===== config.mk =====
export PLATFORM = asap7
export DESIGN_NAME = chime_scheduler
export DESIGN_NICKNAME = d
export VERILOG_FILES = /design/src/rtl/chime_scheduler.sv
export SDC_FILE = /design/constraint.sdc
export NUM_CORES = 1
export LEC_CHECK = 0
export ABC_AREA = 1
export BUFFER_PORTS_ARGS = -buffer_cell BUFx2_ASAP7_75t_R
export CAP_MARGIN = 20
export CORE_AREA = 1.5 1.5 9.7 11.9
export CORNER = WC
export CTS_BUF_LIST = BUFx8_ASAP7_75t_R
export CTS_CLUSTER_SIZE = 24
export DETAILED_ROUTE_END_ITERATION = 16
export DIE_AREA = 0 0 11.2 13.4
export GPL_TIMING_DRIVEN = 0
export HOLD_SLACK_MARGIN = 3.0
export PLACE_DENSITY = 0.85
export SLEW_MARGIN = 30
export SYNTH_ARGS = -nofsm -noshare
export SYNTH_HDL_FRONTEND = slang
export SYNTH_SLANG_ARGS = --single-unit

===== constraint.sdc =====
# times in ps, capacitances in fF
create_clock -name clk_1kHz -period 550 [get_ports clk_1kHz]
set_clock_uncertainty 5 [all_clocks]
set_input_delay 110 -clock clk_1kHz [delete_from_list [all_inputs] [get_ports clk_1kHz]]
set_output_delay 110 -clock clk_1kHz [all_outputs]
set_load 3 [all_outputs]

===== src/rtl/chime_scheduler.sv =====
// Buzzer arbiter for the digital clock: hourly chime (N beeps) and a
// repeating alarm pattern share one registered buzzer output.
module chime_scheduler #(
  parameter int BEEP_ON     = 200,
  parameter int BEEP_GAP    = 300,
  parameter int ALM_ON      = 500,
  parameter int ALM_OFF     = 500,
  parameter int ALM_PERIODS = 60
) (
  input  logic       clk_1kHz,
  input  logic       rst,
  input  logic [3:0] h_cntH,
  input  logic [3:0] h_cntL,
  input  logic [3:0] m_cntH,
  input  logic [3:0] m_cntL,
  input  logic [3:0] s_cntH,
  input  logic [3:0] s_cntL,
  input  logic [3:0] al_hH,
  input  logic [3:0] al_hL,
  input  logic [3:0] al_mH,
  input  logic [3:0] al_mL,
  input  logic       chime_en,
  input  logic       alarm_en,
  input  logic       stop,
  output logic       buzzer,
  output logic       chime_act,
  output logic       alarm_act
);

  localparam logic [9:0] BEEP_END = 10'(BEEP_ON - 1);
  localparam logic [9:0] GAP_END  = 10'(BEEP_GAP - 1);
  localparam logic [9:0] AON_END  = 10'(ALM_ON - 1);
  localparam logic [9:0] AOFF_END = 10'(ALM_OFF - 1);
  localparam logic [5:0] PERIODS  = 6'(ALM_PERIODS);

  typedef enum logic [2:0] {stIdle, stChimeOn, stChimeGap, stAlmOn, stAlmOff} state_t;

  state_t     state;
  logic [9:0] ph;
  logic [3:0] beepCnt;
  logic [5:0] periodCnt;
  logic       valid;
  logic [3:0] prevSL;
  logic       newSec;
  logic       chimeReq;
  logic       alarmReq;
  logic [4:0] hourBin;
  logic [3:0] beepNum;

  assign newSec   = valid && (s_cntL != prevSL);
  assign chimeReq = chime_en && newSec && ({m_cntH, m_cntL} == 8'h00) && ({s_cntH, s_cntL} == 8'h00);
  assign alarmReq = alarm_en && newSec && ({h_cntH, h_cntL} == {al_hH, al_hL}) &&
                    ({m_cntH, m_cntL} == {al_mH, al_mL}) && ({s_cntH, s_cntL} == 8'h00);

  // 12-hour beep count: midnight rings 12, afternoon hours fold down by 12
  assign hourBin = 5'(h_cntH) * 5'd10 + 5'(h_cntL);
  always_comb begin
    beepNum = hourBin[3:0];
    if (hourBin == 5'd0)
      beepNum = 4'd12;
    else if (hourBin > 5'd12)
      beepNum = 4'(hourBin - 5'd12);
  end

  always_ff @(posedge clk_1kHz) begin
    prevSL <= s_cntL;
    if (rst) begin
      state     <= stIdle;
      ph        <= '0;
      beepCnt   <= '0;
      periodCnt <= '0;
      valid     <= 1'b0;
      buzzer    <= 1'b0;
      chime_act <= 1'b0;
      alarm_act <= 1'b0;
    end else begin
      valid <= 1'b1;
      ph    <= ph + 10'd1;
      case (state)
        stIdle: begin
          if (alarmReq) begin
            state     <= stAlmOn;
            ph        <= '0;
            periodCnt <= '0;
            alarm_act <= 1'b1;
            buzzer    <= 1'b0;
          end else if (chimeReq) begin
            state     <= stChimeOn;
            ph        <= '0;
            beepCnt   <= beepNum;
            chime_act <= 1'b1;
            buzzer    <= 1'b0;
          end
        end
        stChimeOn, stChimeGap: begin
          if (stop) begin
            state     <= stIdle;
            buzzer    <= 1'b0;
            chime_act <= 1'b0;
          end else if (alarmReq) begin
            // alarm pre-empts the chime; the remaining beeps are discarded
            state     <= stAlmOn;
            ph        <= '0;
            periodCnt <= '0;
            chime_act <= 1'b0;
            alarm_act <= 1'b1;
            buzzer    <= 1'b0;
          end else if (state == stChimeOn) begin
            if (ph == BEEP_END) begin
              buzzer  <= 1'b0;
              ph      <= '0;
              beepCnt <= beepCnt - 4'd1;
              if (beepCnt == 4'd1) begin
                state     <= stIdle;
                chime_act <= 1'b0;
              end else begin
                state <= stChimeGap;
              end
            end else begin
              buzzer <= ~buzzer;
            end
          end else if (ph == GAP_END) begin
            state <= stChimeOn;
            ph    <= '0;
          end
        end
        stAlmOn, stAlmOff: begin
          if (stop) begin
            state     <= stIdle;
            buzzer    <= 1'b0;
            alarm_act <= 1'b0;
          end else if (state == stAlmOn) begin
            if (ph == AON_END) begin
              state  <= stAlmOff;
              ph     <= '0;
              buzzer <= 1'b0;
            end else if (!ph[0]) begin
              buzzer <= ~buzzer;
            end
          end else if (ph == AOFF_END) begin
            ph        <= '0;
            periodCnt <= periodCnt + 6'd1;
            if (periodCnt + 6'd1 == PERIODS) begin
              state     <= stIdle;
              alarm_act <= 1'b0;
            end else begin
              state <= stAlmOn;
            end
          end
        end
        default: begin
          state     <= stIdle;
          buzzer    <= 1'b0;
          chime_act <= 1'b0;
          alarm_act <= 1'b0;
        end
      endcase
    end
  end

endmodule


# Word level (Yosys, flattened, before mapping)

Cells that the tools add are included.

Output and inout port bits: 3
Bits in registers: 31

Equality and inequality tests: 32
Muxes and demuxes: 66
Add/subtract/negate cells: 5
Magnitude comparators: 1
Reductions and logical operators: 22
Multiply operators: 1
Bitwise logic cells: 2

Operators with widths:

| kind                                                                    | count |
|---|---|
| 10-bit 2-to-1 mux                                                       | 9 |
| 3-bit 2-to-1 mux                                                        | 11 |
| 4-bit 2-to-1 mux                                                        | 8 |
| 6-bit 2-to-1 mux                                                        | 5 |
| 10-bit case mux with 3 select lines                                     | 1 |
| 1-bit 2-to-1 mux                                                        | 24 |
| 10-bit by 9-bit equality test with 1-bit output (second input constant) | 2 |
| 2-bit inequality test (second input constant)                           | 9 |
| 6-bit case mux with 3 select lines                                      | 1 |
| 8-bit equality test                                                     | 2 |
| 8-bit logical NOT                                                       | 2 |
| 4-bit inequality test (second input constant)                           | 4 |
| 3-bit inequality test (second input constant)                           | 5 |
| 4-bit AND reduction                                                     | 3 |
| 10-bit by 1-bit adder with 10-bit output (second input constant)        | 1 |
| 10-bit by 8-bit equality test with 1-bit output (second input constant) | 1 |
| 5-bit inequality test (second input constant)                           | 2 |
| 1-bit case mux with 3 select lines                                      | 3 |
| 3-bit case mux with 3 select lines                                      | 1 |
| 1-bit logical AND                                                       | 8 |
| 4-bit case mux with 2 select lines                                      | 1 |
| 7-bit AND reduction                                                     | 1 |
| 6-bit by 1-bit adder with 6-bit output (second input constant)          | 1 |
| 3-bit by 2-bit equality test with 1-bit output (second input constant)  | 2 |
| 19 further kinds                                                        | 22 |

# Logic depth before layout (Yosys ltp)

Gate-level depths: netlist of run 1.

Depth in word-level cells: 9
Gate-level depth with buffers: 13

# Worst setup path after synthesis of run 1

Ideal clock, no wire load.

Path kind: input-to-reg
Start point: in h_cntH[0]
End point: reg beepCnt[3]
Required time: 515.1 ps
Slack: 29.7 ps
Stages on the path: 10
Arrival time: 485.5 ps
Cell sequence: BUFx6f AND2x2 FAx1 INVx1 FAx1 XNOR2x2 NAND2x1 AO22x1 NAND2x1 AOI21x1

Cells in the longest elaborated chain, start to end: 8

Ends and longest elaborated chain:

| item                                                                                                | line   | RTL |
|---|---|---|
| from (decl)                                                                                         | 12     | `input logic [3:0] h_cntH,` |
| 4-bit by 3-bit multiplier with 4-bit output                                                         | 56     | `assign hourBin = 5'(h_cntH) * 5'd10 + 5'(h_cntL);` |
| 5-bit by 4-bit adder with 5-bit output                                                              | 56     |  |
| 4-bit subtractor / 5-bit by 4-bit greater-than comparator with 1-bit output (equally long branches) | 62, 61 |  |
| 4-bit 2-to-1 mux                                                                                    | 61     | `else if (hourBin > 5'd12)` |
| 4-bit 2-to-1 mux                                                                                    | 59     | `if (hourBin == 5'd0)` |
| 4-bit 2-to-1 mux                                                                                    | 87     | `end else if (chimeReq) begin` |
| 4-bit 2-to-1 mux                                                                                    | 81     | `if (alarmReq) begin` |
| 4-bit case mux with 2 select lines                                                                  | 79     | `case (state)` |
| to (signal assigned)                                                                                | 90     | `beepCnt <= beepNum;` |
| to (signal assigned)                                                                                | 112    | `beepCnt <= beepCnt - 4'd1;` |
| to (decl)                                                                                           | 40     | `logic [3:0] beepCnt;` |

Parallel ways exist; a longest one is shown, timed or not. The select of a mux whose other input is x is not followed.
A chain may end at the register's enable or synchronous reset.

# Final worst setup path of run 1

Start point: reg state[1]
End point: reg ph[4]

Cells in the longest elaborated chain, start to end: 5

Ends and longest elaborated chain:

| item                                           | line    | RTL |
|---|---|---|
| from (decl)                                    | 38      | `state_t state;` |
| from (signal assigned)                         | 68      | `state <= stIdle;` |
| from (signal assigned)                         | 82      | `state <= stAlmOn;` |
| from (signal assigned)                         | 88      | `state <= stChimeOn;` |
| 3-bit by 1-bit equality test with 1-bit output | 79, 108 |  |
| 10-bit 2-to-1 mux                              | 108     | `end else if (state == stChimeOn) begin` |
| 10-bit 2-to-1 mux                              | 100     | `end else if (alarmReq) begin` |
| 10-bit 2-to-1 mux                              | 96      | `if (stop) begin` |
| 10-bit case mux with 3 select lines (*)        | 79      |  |
| to (signal assigned)                           | 78      | `ph <= ph + 10'd1;` |
| to (decl)                                      | 39      | `logic [9:0] ph;` |

Every way passes the cells marked *; elsewhere a longest branch is shown, timed or not.

==> summary.json, run 1 <==
{
  "synth_comb_area_leader": "simple AND/OR/NAND/NOR gates",
  "grt_pass1_wl_um": 1410,
  "crit_chain": "INVx2 -> AND3x2 -> INVx1 -> AO21x1 -> OA21x2 -> AND2x2 -> NAND3x2 -> AND3x2",
  "dp_hpwl_um": 741,
  "power-per-cell-area_nw_per_um2": 2480,
  "startpoint_type": "register",
  "ys_top_cells_by_count": "59 x INVx1_ASAP7_75t_R, 49 x NAND2x1_ASAP7_75t_R, 36 x NOR2x1_ASAP7_75t_R",
  "wirelength_um": 834,
  "fp.dieH_um": 13.4,
  "total_negative_slack_for_setup_checks_ps": 0,
  "worst_r2r_path_depth": 8,
  "postSynth.topFlopCell": "DFFHQNx1_ASAP7_75t_R",
  "mappedNetlistNets": 457,
  "coreArea_sq_um": 83.7,
  "tightestPinTransition_ps": 138,
  "final_net_count": 508,
  "initial_core_util_pct": 57.7,
  "antenna-diode-count": 0,
  "latest_clock_arrival_within_the_worst_skew_pair_ps": 66,
  "dr_pass1_iterations": 3,
  "worst_hold_path_type": "input pin to register",
  "num_rows": 38,
  "track_usage_pct": 7.02,
  "num_vias": 3290,
  "synth.top_cells.by_area": "DFFHQNx1_ASAP7_75t_R 19%, NAND2x1_ASAP7_75t_R 8.9%, XOR2x2_ASAP7_75t_R 7.6%, NOR2x1_ASAP7_75t_R 6.5%, AOI21x1_ASAP7_75t_R 5.8%",
  "maximum_fanout_along_the_worst_path": 10,
  "fmaxAchievable_mhz": 2090,
  "reg2reg_slack_ps": 71,
  "run_status": "complete, no violations",
  "clockBufferDepth": 2,
  "slowest_delay_ps": 113,
  "fillerInstances": 438,
  "period_share_pct": 87.1,
  "synth_xor_area_share_pct": 13.1,
  "cts_buf_count": 5,
  "post_dp_cell_area_sq_um": 53.7,
  "final_layout_size_suffix_gt1_share_pct": 36.8,
  "yosys_register_bits": 31,
  "grt_max_degree": 11,
  "timing.slew.headroom_pct": 56.8,
  "synth_async_sr_flop_share_pct": 0,
  "yosys_warnings": 1,
  "ys_seq_area_share_pct": 18.7,
  "critPathRequiredTime_ps": 592,
  "vdd.ir_drop.worst_uv": 1080,
  "leakage_nw": 670,
  "holdBufCountCts": 0,
  "unrepaired_setup_endpoints_after_global_routing": "false",
  "die_width_um": 11.2,
  "cts.repair_timing.setup_buffer_count": 0,
  "drt-wirelength-per-cell_um": 1.55,
  "drt.antenna.violating_nets": 0,
  "worstSetupStartpoint": "state[1]",
  "syn-instance-count": 410,
  "cp_slowest_cell": "DFFHQNx1_ASAP7_75t_R",
  "report.final.slew_viol_count": 0,
  "worstSetupPathDepth": 8,
  "crit_family": "simple AND/OR/NAND/NOR gates",
  "count_leader_synth": "INVx1_ASAP7_75t_R",
  "synth-simple-area-share_pct": 39.9,
  "clkSinkCount": 31,
  "setup_viol": 0,
  "critPathKind": "register to register",
  "number_of_global_route_vias_before_repair": 3276,
  "clk_transition_reported_paths_ps": 21,
  "post_drt_via_cell_ratio": 6.12,
  "min_period_ps": 479,
  "clockRootBuffer": "BUFx8_ASAP7_75t_R",
  "finalPower_mw": 0.136,
  "kind_of_capture_point_of_the_worst_setup_path": "register",
  "reg2reg_from": "state[1]",
  "dr.first_iter.drc_count": 31,
  "gp_congestion": 0.578,
  "critical_path.endpoint": "ph[4]",
  "hold_viol_final": 0,
  "fraction_of_the_mapped_netlist_area_in_adder_cells_pct": 0.846,
  "yosysUniqueCellTypes": 38,
  "syn2layout_area_growth_pct": 13.4,
  "grt-ovfl-total": 0,
  "synthDominantCellAreaShare_pct": 18.7,
  "cts_repair_resize_count": 0,
  "mappedNetlistArea_sq_um": 48.2,
  "floorplan.die_area_sq_um": 150,
  "cp_dominant_cell_by_count": "AND3x2_ASAP7_75t_R",
  "postLayoutCellArea_sq_um": 54.7,
  "htree_levels": 2,
  "post-synth-top-area-cell": "DFFHQNx1_ASAP7_75t_R",
  "worst-endpoint-arrival_ps": 521,
  "tritoncts_clock_tree": "done",
  "max_cap_viol_count": 0,
  "design.portCount": 48,
  "remaining_drc_errors": 0,
  "finish.utilization_pct": 65.4,
  "synth_compound_area_share_pct": 18.5,
  "critical_path.reg2reg.endpoint": "ph[4]",
  "avgSynthCellArea_sq_um": 0.118,
  "io_buf_count": 44,
  "critPathBufInv": 2
}
state kept, by name, summed over array words and instances (netlist names):
| register | count |
|---|---|
| beepCnt | 4 |
| alarm_act | 1 |
| ph | 10 |
| periodCnt | 6 |
| valid | 1 |
| prevSL | 4 |
| chime_act | 1 |
| buzzer | 1 |
| state | 3 |
worst min path at each step:
| stage | start | to | depth (start not counted) | slack (ps) |
|---|---|---|---|---|
| 5_1_grt | s_cntL[3] | prevSL[3] | 1 | 51 |
| 3_5_place_dp | alarm_act | alarm_act | 1 | 75 |
| 6_report | s_cntL[3] | prevSL[3] | 1 | 52 |
| 4_1_cts | s_cntL[3] | prevSL[3] | 1 | 51 |
| 2_1_floorplan | alarm_act | alarm_act | 1 | 70 |
| 3_3_place_gp | alarm_act | alarm_act | 1 | 74 |
per-stage QoR:
step	std cells	hold slack (ps)	setup slack, ps
finish	538	52.0	71.0
global route	538	50.8	55.9
CTS	538	51.4	72.3
detailed placement	530	74.6	3.50
global placement	530	73.8	14.1
floorplan	410	70.5	29.7
metal layers:
metal / vias to the layer above / wire [um] / GRT usage [%]
M2: 1744 / 277 / 12.8
M5: 0 / 19 / 1.61
M7: - / 0 / 0
M1: 1397 / - / -
M6: 0 / 0 / 0
M3: 133 / 469 / 16.6
M4: 16 / 68 / 2.57
report_power, final:
part	switching (mW)	leakage, nW	internal (mW)	total (mW)
registers	0.000793	81.6	0.0533	0.0542
logic	0.0189	570	0.0182	0.0377
clock network	0.0186	17.9	0.0250	0.0437
total	0.0384	670	0.0965	0.136
cell usage in the layout, fill, tap and decap left out, drive strengths merged, types with 9 or more instances in the layout:
| cell | count |
|---|---|
| INV | 79 |
| NAND2 | 58 |
| BUF | 56 |
| NOR2 | 44 |
| DFFHQN | 31 |
| AOI21 | 24 |
| AND3 | 24 |
| XOR2 | 23 |
| OAI21 | 18 |
| NAND3 | 18 |
| AND2 | 16 |
| XNOR2 | 16 |
| OA21 | 10 |
| AO21 | 9 |
area by class of cell:
class / count / area, sq um / share of cell area [%]
Inverter: 76 / 3.62 / 6.61
Multi-Input combinational cell: 296 / 34.9 / 63.8
Timing Repair Buffer: 44 / 3.21 / 5.87
Tap cell: 76 / 2.22 / 4.05
Clock buffer: 5 / 0.875 / 1.60
Buffer: 7 / 0.714 / 1.31
Clock inverter: 3 / 0.146 / 0.267
Sequential cell: 31 / 9.04 / 16.5
logic make-up (layout without fill, tap and decap cells):
family	after synthesis	count (layout)
AO/OA/AOI/OAI	76	76
flip-flops	31	31
adder cells (fa/ha/maj)	2	2
XOR/XNOR	39	39
buffers and inverters	83	135
AND/OR/NAND/NOR	179	179
Note: power is estimated with default switching activity, not from simulation.
==> inputs of run 2 (changes only) <==
==> config.mk (replaced) <==
export PLATFORM = asap7
export DESIGN_NAME = chime_scheduler
export DESIGN_NICKNAME = d
export VERILOG_FILES = /design/src/rtl/chime_scheduler.sv
export SDC_FILE = /design/constraint.sdc
export NUM_CORES = 1
export LEC_CHECK = 0
export BUFFER_PORTS_ARGS = -buffer_cell BUFx2_ASAP7_75t_R
export CAP_MARGIN = 20
export CORE_AREA = 1.5 1.5 10.5 12.9
export CORNER = WC
export CTS_BUF_LIST = BUFx8_ASAP7_75t_R
export CTS_CLUSTER_SIZE = 24
export DETAILED_ROUTE_END_ITERATION = 16
export DIE_AREA = 0 0 12 14.4
export GPL_TIMING_DRIVEN = 0
export HOLD_SLACK_MARGIN = 3.0
export PLACE_DENSITY = 0.58
export SLEW_MARGIN = 30
export SYNTH_ARGS = -nofsm -noshare
export SYNTH_HDL_FRONTEND = slang
export SYNTH_SLANG_ARGS = --single-unit
==> run 2 against run 1 <==
  * Maximum frequency down 8.6%
  * Synthesized cell count down 33%
  * Sequential power up 43%
  * Cell count down 23%
  * Critical endpoint is now beepCnt[2]
  * Largest cell class unchanged
  * Highest routed layer unchanged
==> summary.json, run 2 <==
{
  "run_status": "complete, no violations",
  "fillerInstances": 520,
  "timing.slew.headroom_pct": 62.5,
  "drt.antenna.violating_nets": 0,
  "floorplan.die_area_sq_um": 173,
  "die_width_um": 12,
  "synthDominantCellAreaShare_pct": 26.3,
  "syn2layout_area_growth_pct": 20.6,
  "dr.first_iter.drc_count": 39,
  "leakage_nw": 468,
  "number_of_global_route_vias_before_repair": 2599,
  "power.combinational.fraction_pct": 52.8,
  "placed_cells_incl_taps": 404,
  "finalPower_mw": 0.264,
  "critPathKind": "input pin to register",
  "grt-ovfl-total": 0,
  "unrepaired_setup_endpoints_after_global_routing": "false",
  "setup_viol": 0,
  "yosys_warnings": 1,
  "io_buf_count": 47,
  "dr_pass1_iterations": 2,
  "max_flop_register": "ph",
  "period_share_pct": 95.3,
  "clock_power_share_pct": 17.9,
  "grt_pass1_wl_um": 1160,
  "clkSinkCount": 31,
  "ys_top_cells_by_count": "31 x DFFHQNx1_ASAP7_75t_R, 28 x INVx1_ASAP7_75t_R, 24 x XOR2x2_ASAP7_75t_R",
  "count_leader_synth": "DFFHQNx1_ASAP7_75t_R",
  "max_cap_viol_count": 0,
  "vdd.ir_drop.worst_uv": 1630,
  "coreArea_sq_um": 99.2,
  "synth.top_cells.by_area": "DFFHQNx1_ASAP7_75t_R 26%, XOR2x2_ASAP7_75t_R 11%, OR3x1_ASAP7_75t_R 5.3%, NAND2x1_ASAP7_75t_R 5.1%, AND4x1_ASAP7_75t_R 4.2%",
  "num_vias": 2594,
  "post_drt_via_cell_ratio": 6.28,
  "hold_viol_final": 0,
  "startpoint_type": "input pin",
  "critical_path.reg2reg.endpoint": "state[2]",
  "tritoncts_clock_tree": "done",
  "ys_seq_area_share_pct": 26.3,
  "pwr-share-seq_pct": 29.3,
  "grt_max_degree": 11,
  "netSwitchingPower_mw": 0.0950,
  "fp.dieH_um": 14.4,
  "largest_register_ff_count": 10,
  "postSynth.topFlopCell": "DFFHQNx1_ASAP7_75t_R",
  "drt-wirelength-per-cell_um": 1.69,
  "dp_hpwl_um": 571,
  "layout.area.seq_sq_um": 9.04,
  "worst-endpoint-arrival_ps": 568,
  "clockBufferDepth": 2,
  "instances_no_fill": 413,
  "power-per-cell-area_nw_per_um2": 6370,
  "hold_start": "s_cntL[0]",
  "layout_common_cells": "59 x BUFx2_ASAP7_75t_R, 31 x DFFHQNx1_ASAP7_75t_R, 28 x INVx1_ASAP7_75t_R",
  "switching_share_pct": 36.0,
  "final_net_count": 378,
  "htree_levels": 2,
  "worst_r2r_path_depth": 9,
  "avgSynthCellArea_sq_um": 0.125,
  "num_rows": 41,
  "min_period_ps": 524,
  "multi_input_comb_area_sq_um": 23.1,
  "synth_async_sr_flop_share_pct": 0,
  "cell_internal_pwr_mw": 0.168,
  "cts_buf_count": 5,
  "gp_congestion": 0.533,
  "slowest_delay_ps": 93,
  "yosys_register_bits": 31,
  "report.final.slew_viol_count": 0,
  "initial_core_util_pct": 34.6,
  "mappedNetlistArea_sq_um": 34.4,
  "kind_of_capture_point_of_the_worst_setup_path": "register",
  "worst_hold_path.num_cells": 1,
  "post-synth-top-area-cell": "DFFHQNx1_ASAP7_75t_R",
  "layout.cells.most_common": "BUFx2_ASAP7_75t_R",
  "antenna-diode-count": 0,
  "clk_transition_reported_paths_ps": 21,
  "clockRootBuffer": "BUFx8_ASAP7_75t_R",
  "syn-instance-count": 275,
  "track_usage_pct": 4.98,
  "fmaxAchievable_mhz": 1910,
  "cp_slowest_cell": "OR5x1_ASAP7_75t_R",
  "final_layout_size_suffix_gt1_share_pct": 38.7,
  "endpoint_worst_hold": "prevSL[0]",
  "maximum_fanout_along_the_worst_path": 6,
  "wirelength_um": 698,
  "mappedNetlistNets": 322,
  "design.portCount": 48,
  "yosysUniqueCellTypes": 34,
  "reg2reg_from": "ph[0]",
  "biggest_regs": "ph (10), periodCnt (6)",
  "latest_clock_arrival_within_the_worst_skew_pair_ps": 66,
  "crit_chain": "BUFx2 -> OR4x1 -> OR3x1 -> OR5x1 -> OAI21x1 -> AND5x2 -> OA211x2 -> AO32x1 -> BUFx3",
  "reg2reg_slack_ps": 36,
  "remaining_drc_errors": 0,
  "critPathRequiredTime_ps": 594,
  "worst_hold_path_type": "input pin to register",
  "tightestPinTransition_ps": 120
}
run 2: worst max path at each step:
stage | slack, ps | cells past startpoint | to | from
global route | 15 | 9 | beepCnt[2] | s_cntH[1]
finish | 26 | 9 | beepCnt[2] | s_cntH[1]
CTS | 14 | 9 | beepCnt[2] | h_cntH[0]
floorplan | 4 | 8 | beepCnt[2] | s_cntH[1]
detailed placement | -56 | 9 | beepCnt[2] | h_cntH[0]
global placement | -53 | 9 | beepCnt[2] | h_cntH[0]
run 2: kinds of logic after synthesis:
family | after synthesis | synth area share (%)
and+or+nand+nor | 106 | 29.8
AOI/OAI and AO/OA | 65 | 22.2
buffers and inverters | 41 | 6.41
DFF | 31 | 26.3
xor gates and xnor gates | 30 | 14.0
adders and majority gates | 2 | 1.19
run 2: what timing repair did:
action | 4_1_cts | 5_1_grt
gates resized for setup | 0 | 0
endpoints found under the setup margin | 0 | 1
setup buffers | 0 | 2
hold buffers | 0 | 0
run 2: metal layers:
metal  wire length, um  global-route usage [%]  up-vias
M7                   0                       0        -
M6                   0                       0        0
M1                   -                       -     1090
M4                  33                    1.40       42
M2                 251                    9.75     1371
M5                  65                    3.28        0
M3                 347                    9.98       91
run 2: cell type report:
class,instances,area share [%]
Inverter,28,2.96
Clock inverter,1,0.141
Sequential cell,31,21.8
Buffer,13,2.36
Clock buffer,6,2.53
Multi-Input combinational cell,203,55.8
Timing Repair Buffer,49,8.66
Tap cell,82,5.77
run 2: critical path, delay by kind of cell:
| family | cells | cell delay (ps) |
|---|---|---|
| and+or+nand+nor | 4 | 272 |
| buffers and inverters | 2 | 48 |
| AOI/OAI and AO/OA | 3 | 135 |
run 2: stage by stage:
| stage | util, % | TNS (ps) | setup WS [ps] | area, sq um | hold WS, ps |
|---|---|---|---|---|---|
| final | 41.8 | 0 | 26.1 | 41.4 | 46.9 |
| after global routing | 41.8 | 0 | 15.3 | 41.4 | 44.8 |
| after CTS | 41.6 | 0 | 14.5 | 41.3 | 45.5 |
| after detailed placement | 40.5 | -175 | -56.4 | 40.2 | 82.5 |
| after global placement | 40.5 | -166 | -52.8 | 40.2 | 80.9 |
| after floorplan | - | 0 | 3.86 | 34.4 | 77.3 |
run 2: power groups by stage:
stage	Clock (mW)	Sequential, mW	Combinational (mW)
detailed placement	0	0.0792	0.138
floorplan	0	0.0780	0.119
CTS	0.0484	0.0774	0.138
global placement	0	0.0792	0.138
global route	0.0503	0.0780	0.146
finish	0.0473	0.0773	0.139
==> inputs of run 3 (changes only) <==
--- a/config.mk
+++ b/config.mk
@@ -5,12 +5,12 @@
 export SDC_FILE = /design/constraint.sdc
 export NUM_CORES = 1
 export LEC_CHECK = 0
-export BUFFER_PORTS_ARGS = -buffer_cell BUFx2_ASAP7_75t_R
+export BUFFER_PORTS_ARGS = -buffer_cell BUFx3_ASAP7_75t_R
 export CAP_MARGIN = 20
 export CORE_AREA = 1.5 1.5 10.5 12.9
 export CORNER = WC
 export CTS_BUF_LIST = BUFx8_ASAP7_75t_R
-export CTS_CLUSTER_SIZE = 24
+export CTS_CLUSTER_SIZE = 40
 export DETAILED_ROUTE_END_ITERATION = 16
 export DIE_AREA = 0 0 12 14.4
 export GPL_TIMING_DRIVEN = 0
==> run 3 against run 2 <==
  * Die area did not move
  * Global-route usage hardly changed
  * Sequential power barely moved
  * Critical path type unchanged
  * Critical endpoint unchanged
  * Largest power group unchanged
==> summary.json, run 3 (synthesized netlist as in run 2, its figures left out) <==
{
  "tritoncts_clock_tree": "done",
  "dr.first_iter.drc_count": 36,
  "cp_slowest_cell": "FAx1_ASAP7_75t_R",
  "startpoint_type": "input pin",
  "worstSetupStartpoint": "h_cntH[0]",
  "layout_common_cells": "49 x BUFx3_ASAP7_75t_R, 31 x DFFHQNx1_ASAP7_75t_R, 28 x INVx1_ASAP7_75t_R",
  "num_rows": 41,
  "final_net_count": 376,
  "cts_repair_resize_count": 0,
  "hold_viol_final": 0,
  "period_share_pct": 95.5,
  "crit_family": "adder cells",
  "leakage_nw": 490,
  "dr_pass1_iterations": 3,
  "placed_cells_incl_taps": 404,
  "track_usage_pct": 5.00,
  "timing.slew.headroom_pct": 47.9,
  "clk_transition_reported_paths_ps": 20,
  "coreArea_sq_um": 99.2,
  "fp.dieH_um": 14.4,
  "fmaxAchievable_mhz": 1900,
  "number_of_global_route_vias_before_repair": 2573,
  "max_flop_register": "ph",
  "crit_chain": "BUFx3 -> AND2x2 -> FAx1 -> INVx1 -> FAx1 -> OA211x2 -> OR4x1 -> AO32x1 -> BUFx3",
  "instances_no_fill": 411,
  "hold_start": "s_cntL[2]",
  "timing.hold.ws_ps": 42.8,
  "power-per-cell-area_nw_per_um2": 6320,
  "design.portCount": 48,
  "post-route-worst-setup-slack_ps": 24.8,
  "post_drt_via_cell_ratio": 6.37,
  "tightestPinTransition_ps": 167,
  "slowest_delay_ps": 140,
  "cts_buf_count": 5,
  "antenna-diode-count": 0,
  "htree_levels": 2,
  "io_buf_count": 47,
  "clkSinkCount": 31,
  "layout.cells.most_common": "BUFx3_ASAP7_75t_R",
  "vdd.ir_drop.worst_uv": 1430,
  "reg2reg_from": "ph[0]",
  "worst_hold_path_type": "input pin to register",
  "clockRootBuffer": "BUFx8_ASAP7_75t_R",
  "gp_congestion": 0.532,
  "holdBufCountCts": 0,
  "syn2layout_area_growth_pct": 22.2,
  "wirelength_um": 708,
  "unrepaired_setup_endpoints_after_global_routing": "false",
  "cts.repair_timing.setup_buffer_count": 0,
  "critPathBufInv": 3,
  "clockBufferDepth": 2,
  "largest_register_ff_count": 10,
  "initial_core_util_pct": 34.6,
  "maximum_fanout_along_the_worst_path": 5,
  "num_vias": 2618,
  "critPathRequiredTime_ps": 607,
  "grt_pass1_wl_um": 1150,
  "remaining_drc_errors": 0,
  "grt-ovfl-total": 0,
  "grt_max_degree": 11,
  "critPathKind": "input pin to register",
  "drt.antenna.violating_nets": 0,
  "final_layout_size_suffix_gt1_share_pct": 38.3,
  "kind_of_capture_point_of_the_worst_setup_path": "register",
  "worst-endpoint-arrival_ps": 582,
  "report.final.slew_viol_count": 0,
  "dp_hpwl_um": 577,
  "dpl_worst_slack_ps": -47.3,
  "finish.utilization_pct": 42.3,
  "latest_clock_arrival_within_the_worst_skew_pair_ps": 66,
  "min_period_ps": 525,
  "floorplan.die_area_sq_um": 173,
  "max_cap_viol_count": 0,
  "biggest_regs": "ph (10), periodCnt (6)",
  "setup_viol": 0,
  "run_status": "complete, no violations",
  "fillerInstances": 532,
  "drt-wirelength-per-cell_um": 1.72,
  "die_width_um": 12
}
[run 3: cell types whose count changed in the layout (fill, tap and decap cells not counted), sizes merged]
| cell | previous run | this run |
|---|---|---|
| BUF | 68 | 66 |
[run 3: final cells by class]
type                            instances  area, sq um  share of cell area (%)
Clock buffer                            6         1.05                    2.50
Inverter                               28         1.22                    2.92
Buffer                                 13        0.977                    2.33
Sequential cell                        31         9.04                    21.5
Timing Repair Buffer                   47         4.11                    9.80
Multi-Input combinational cell        203         23.1                    55.1
Clock inverter                          1       0.0583                   0.139
Tap cell                               82         2.39                    5.70
[run 3: power by group]
part	leakage, nW	internal, mW	switching, mW
clock network	20.5	0.0292	0.0181
registers	82.9	0.0679	0.00944
logic	386	0.0725	0.0677
total	490	0.170	0.0952
[run 3: worst register-to-register path: cells and delay by family, from the launching register on]
kind                   cells  stage delay, ps
flip-flops                 1              72
buffers and inverters      2              91
AO/OA/AOI/OAI              4             145
AND/OR/NAND/NOR            3             177
[run 3: final timing paths]
check / end / slack (ps) / cells after the start
min reg2reg: alarm_act / 81 / 1
max reg2reg: state[2] / 38 / 9
max: beepCnt[2] / 25 / 9
min: prevSL[2] / 43 / 1
[run 3: metrics by stage]
step / TNS (ps) / instance area (sq um) / power, mW
detailed placement: -148 / 40.9 / 0.219
finish: 0 / 42.0 / 0.265
floorplan: 0 / 34.4 / 0.197
global placement: -153 / 40.9 / 0.219
global route: 0 / 42.0 / 0.276
CTS: 0 / 42.0 / 0.267
[run 3: layer usage]
metal | vias to the layer above | global-route usage (%) | part of all wire, % | routed length [um]
M6 | 0 | 0 | 0 | 0
M5 | 0 | 3.51 | 9.5 | 67
M2 | 1388 | 9.64 | 37 | 260
M1 | 1087 | - | - | -
M4 | 46 | 1.24 | 4.5 | 32
M3 | 97 | 10.1 | 49 | 347
M7 | - | 0 | 0 | 0
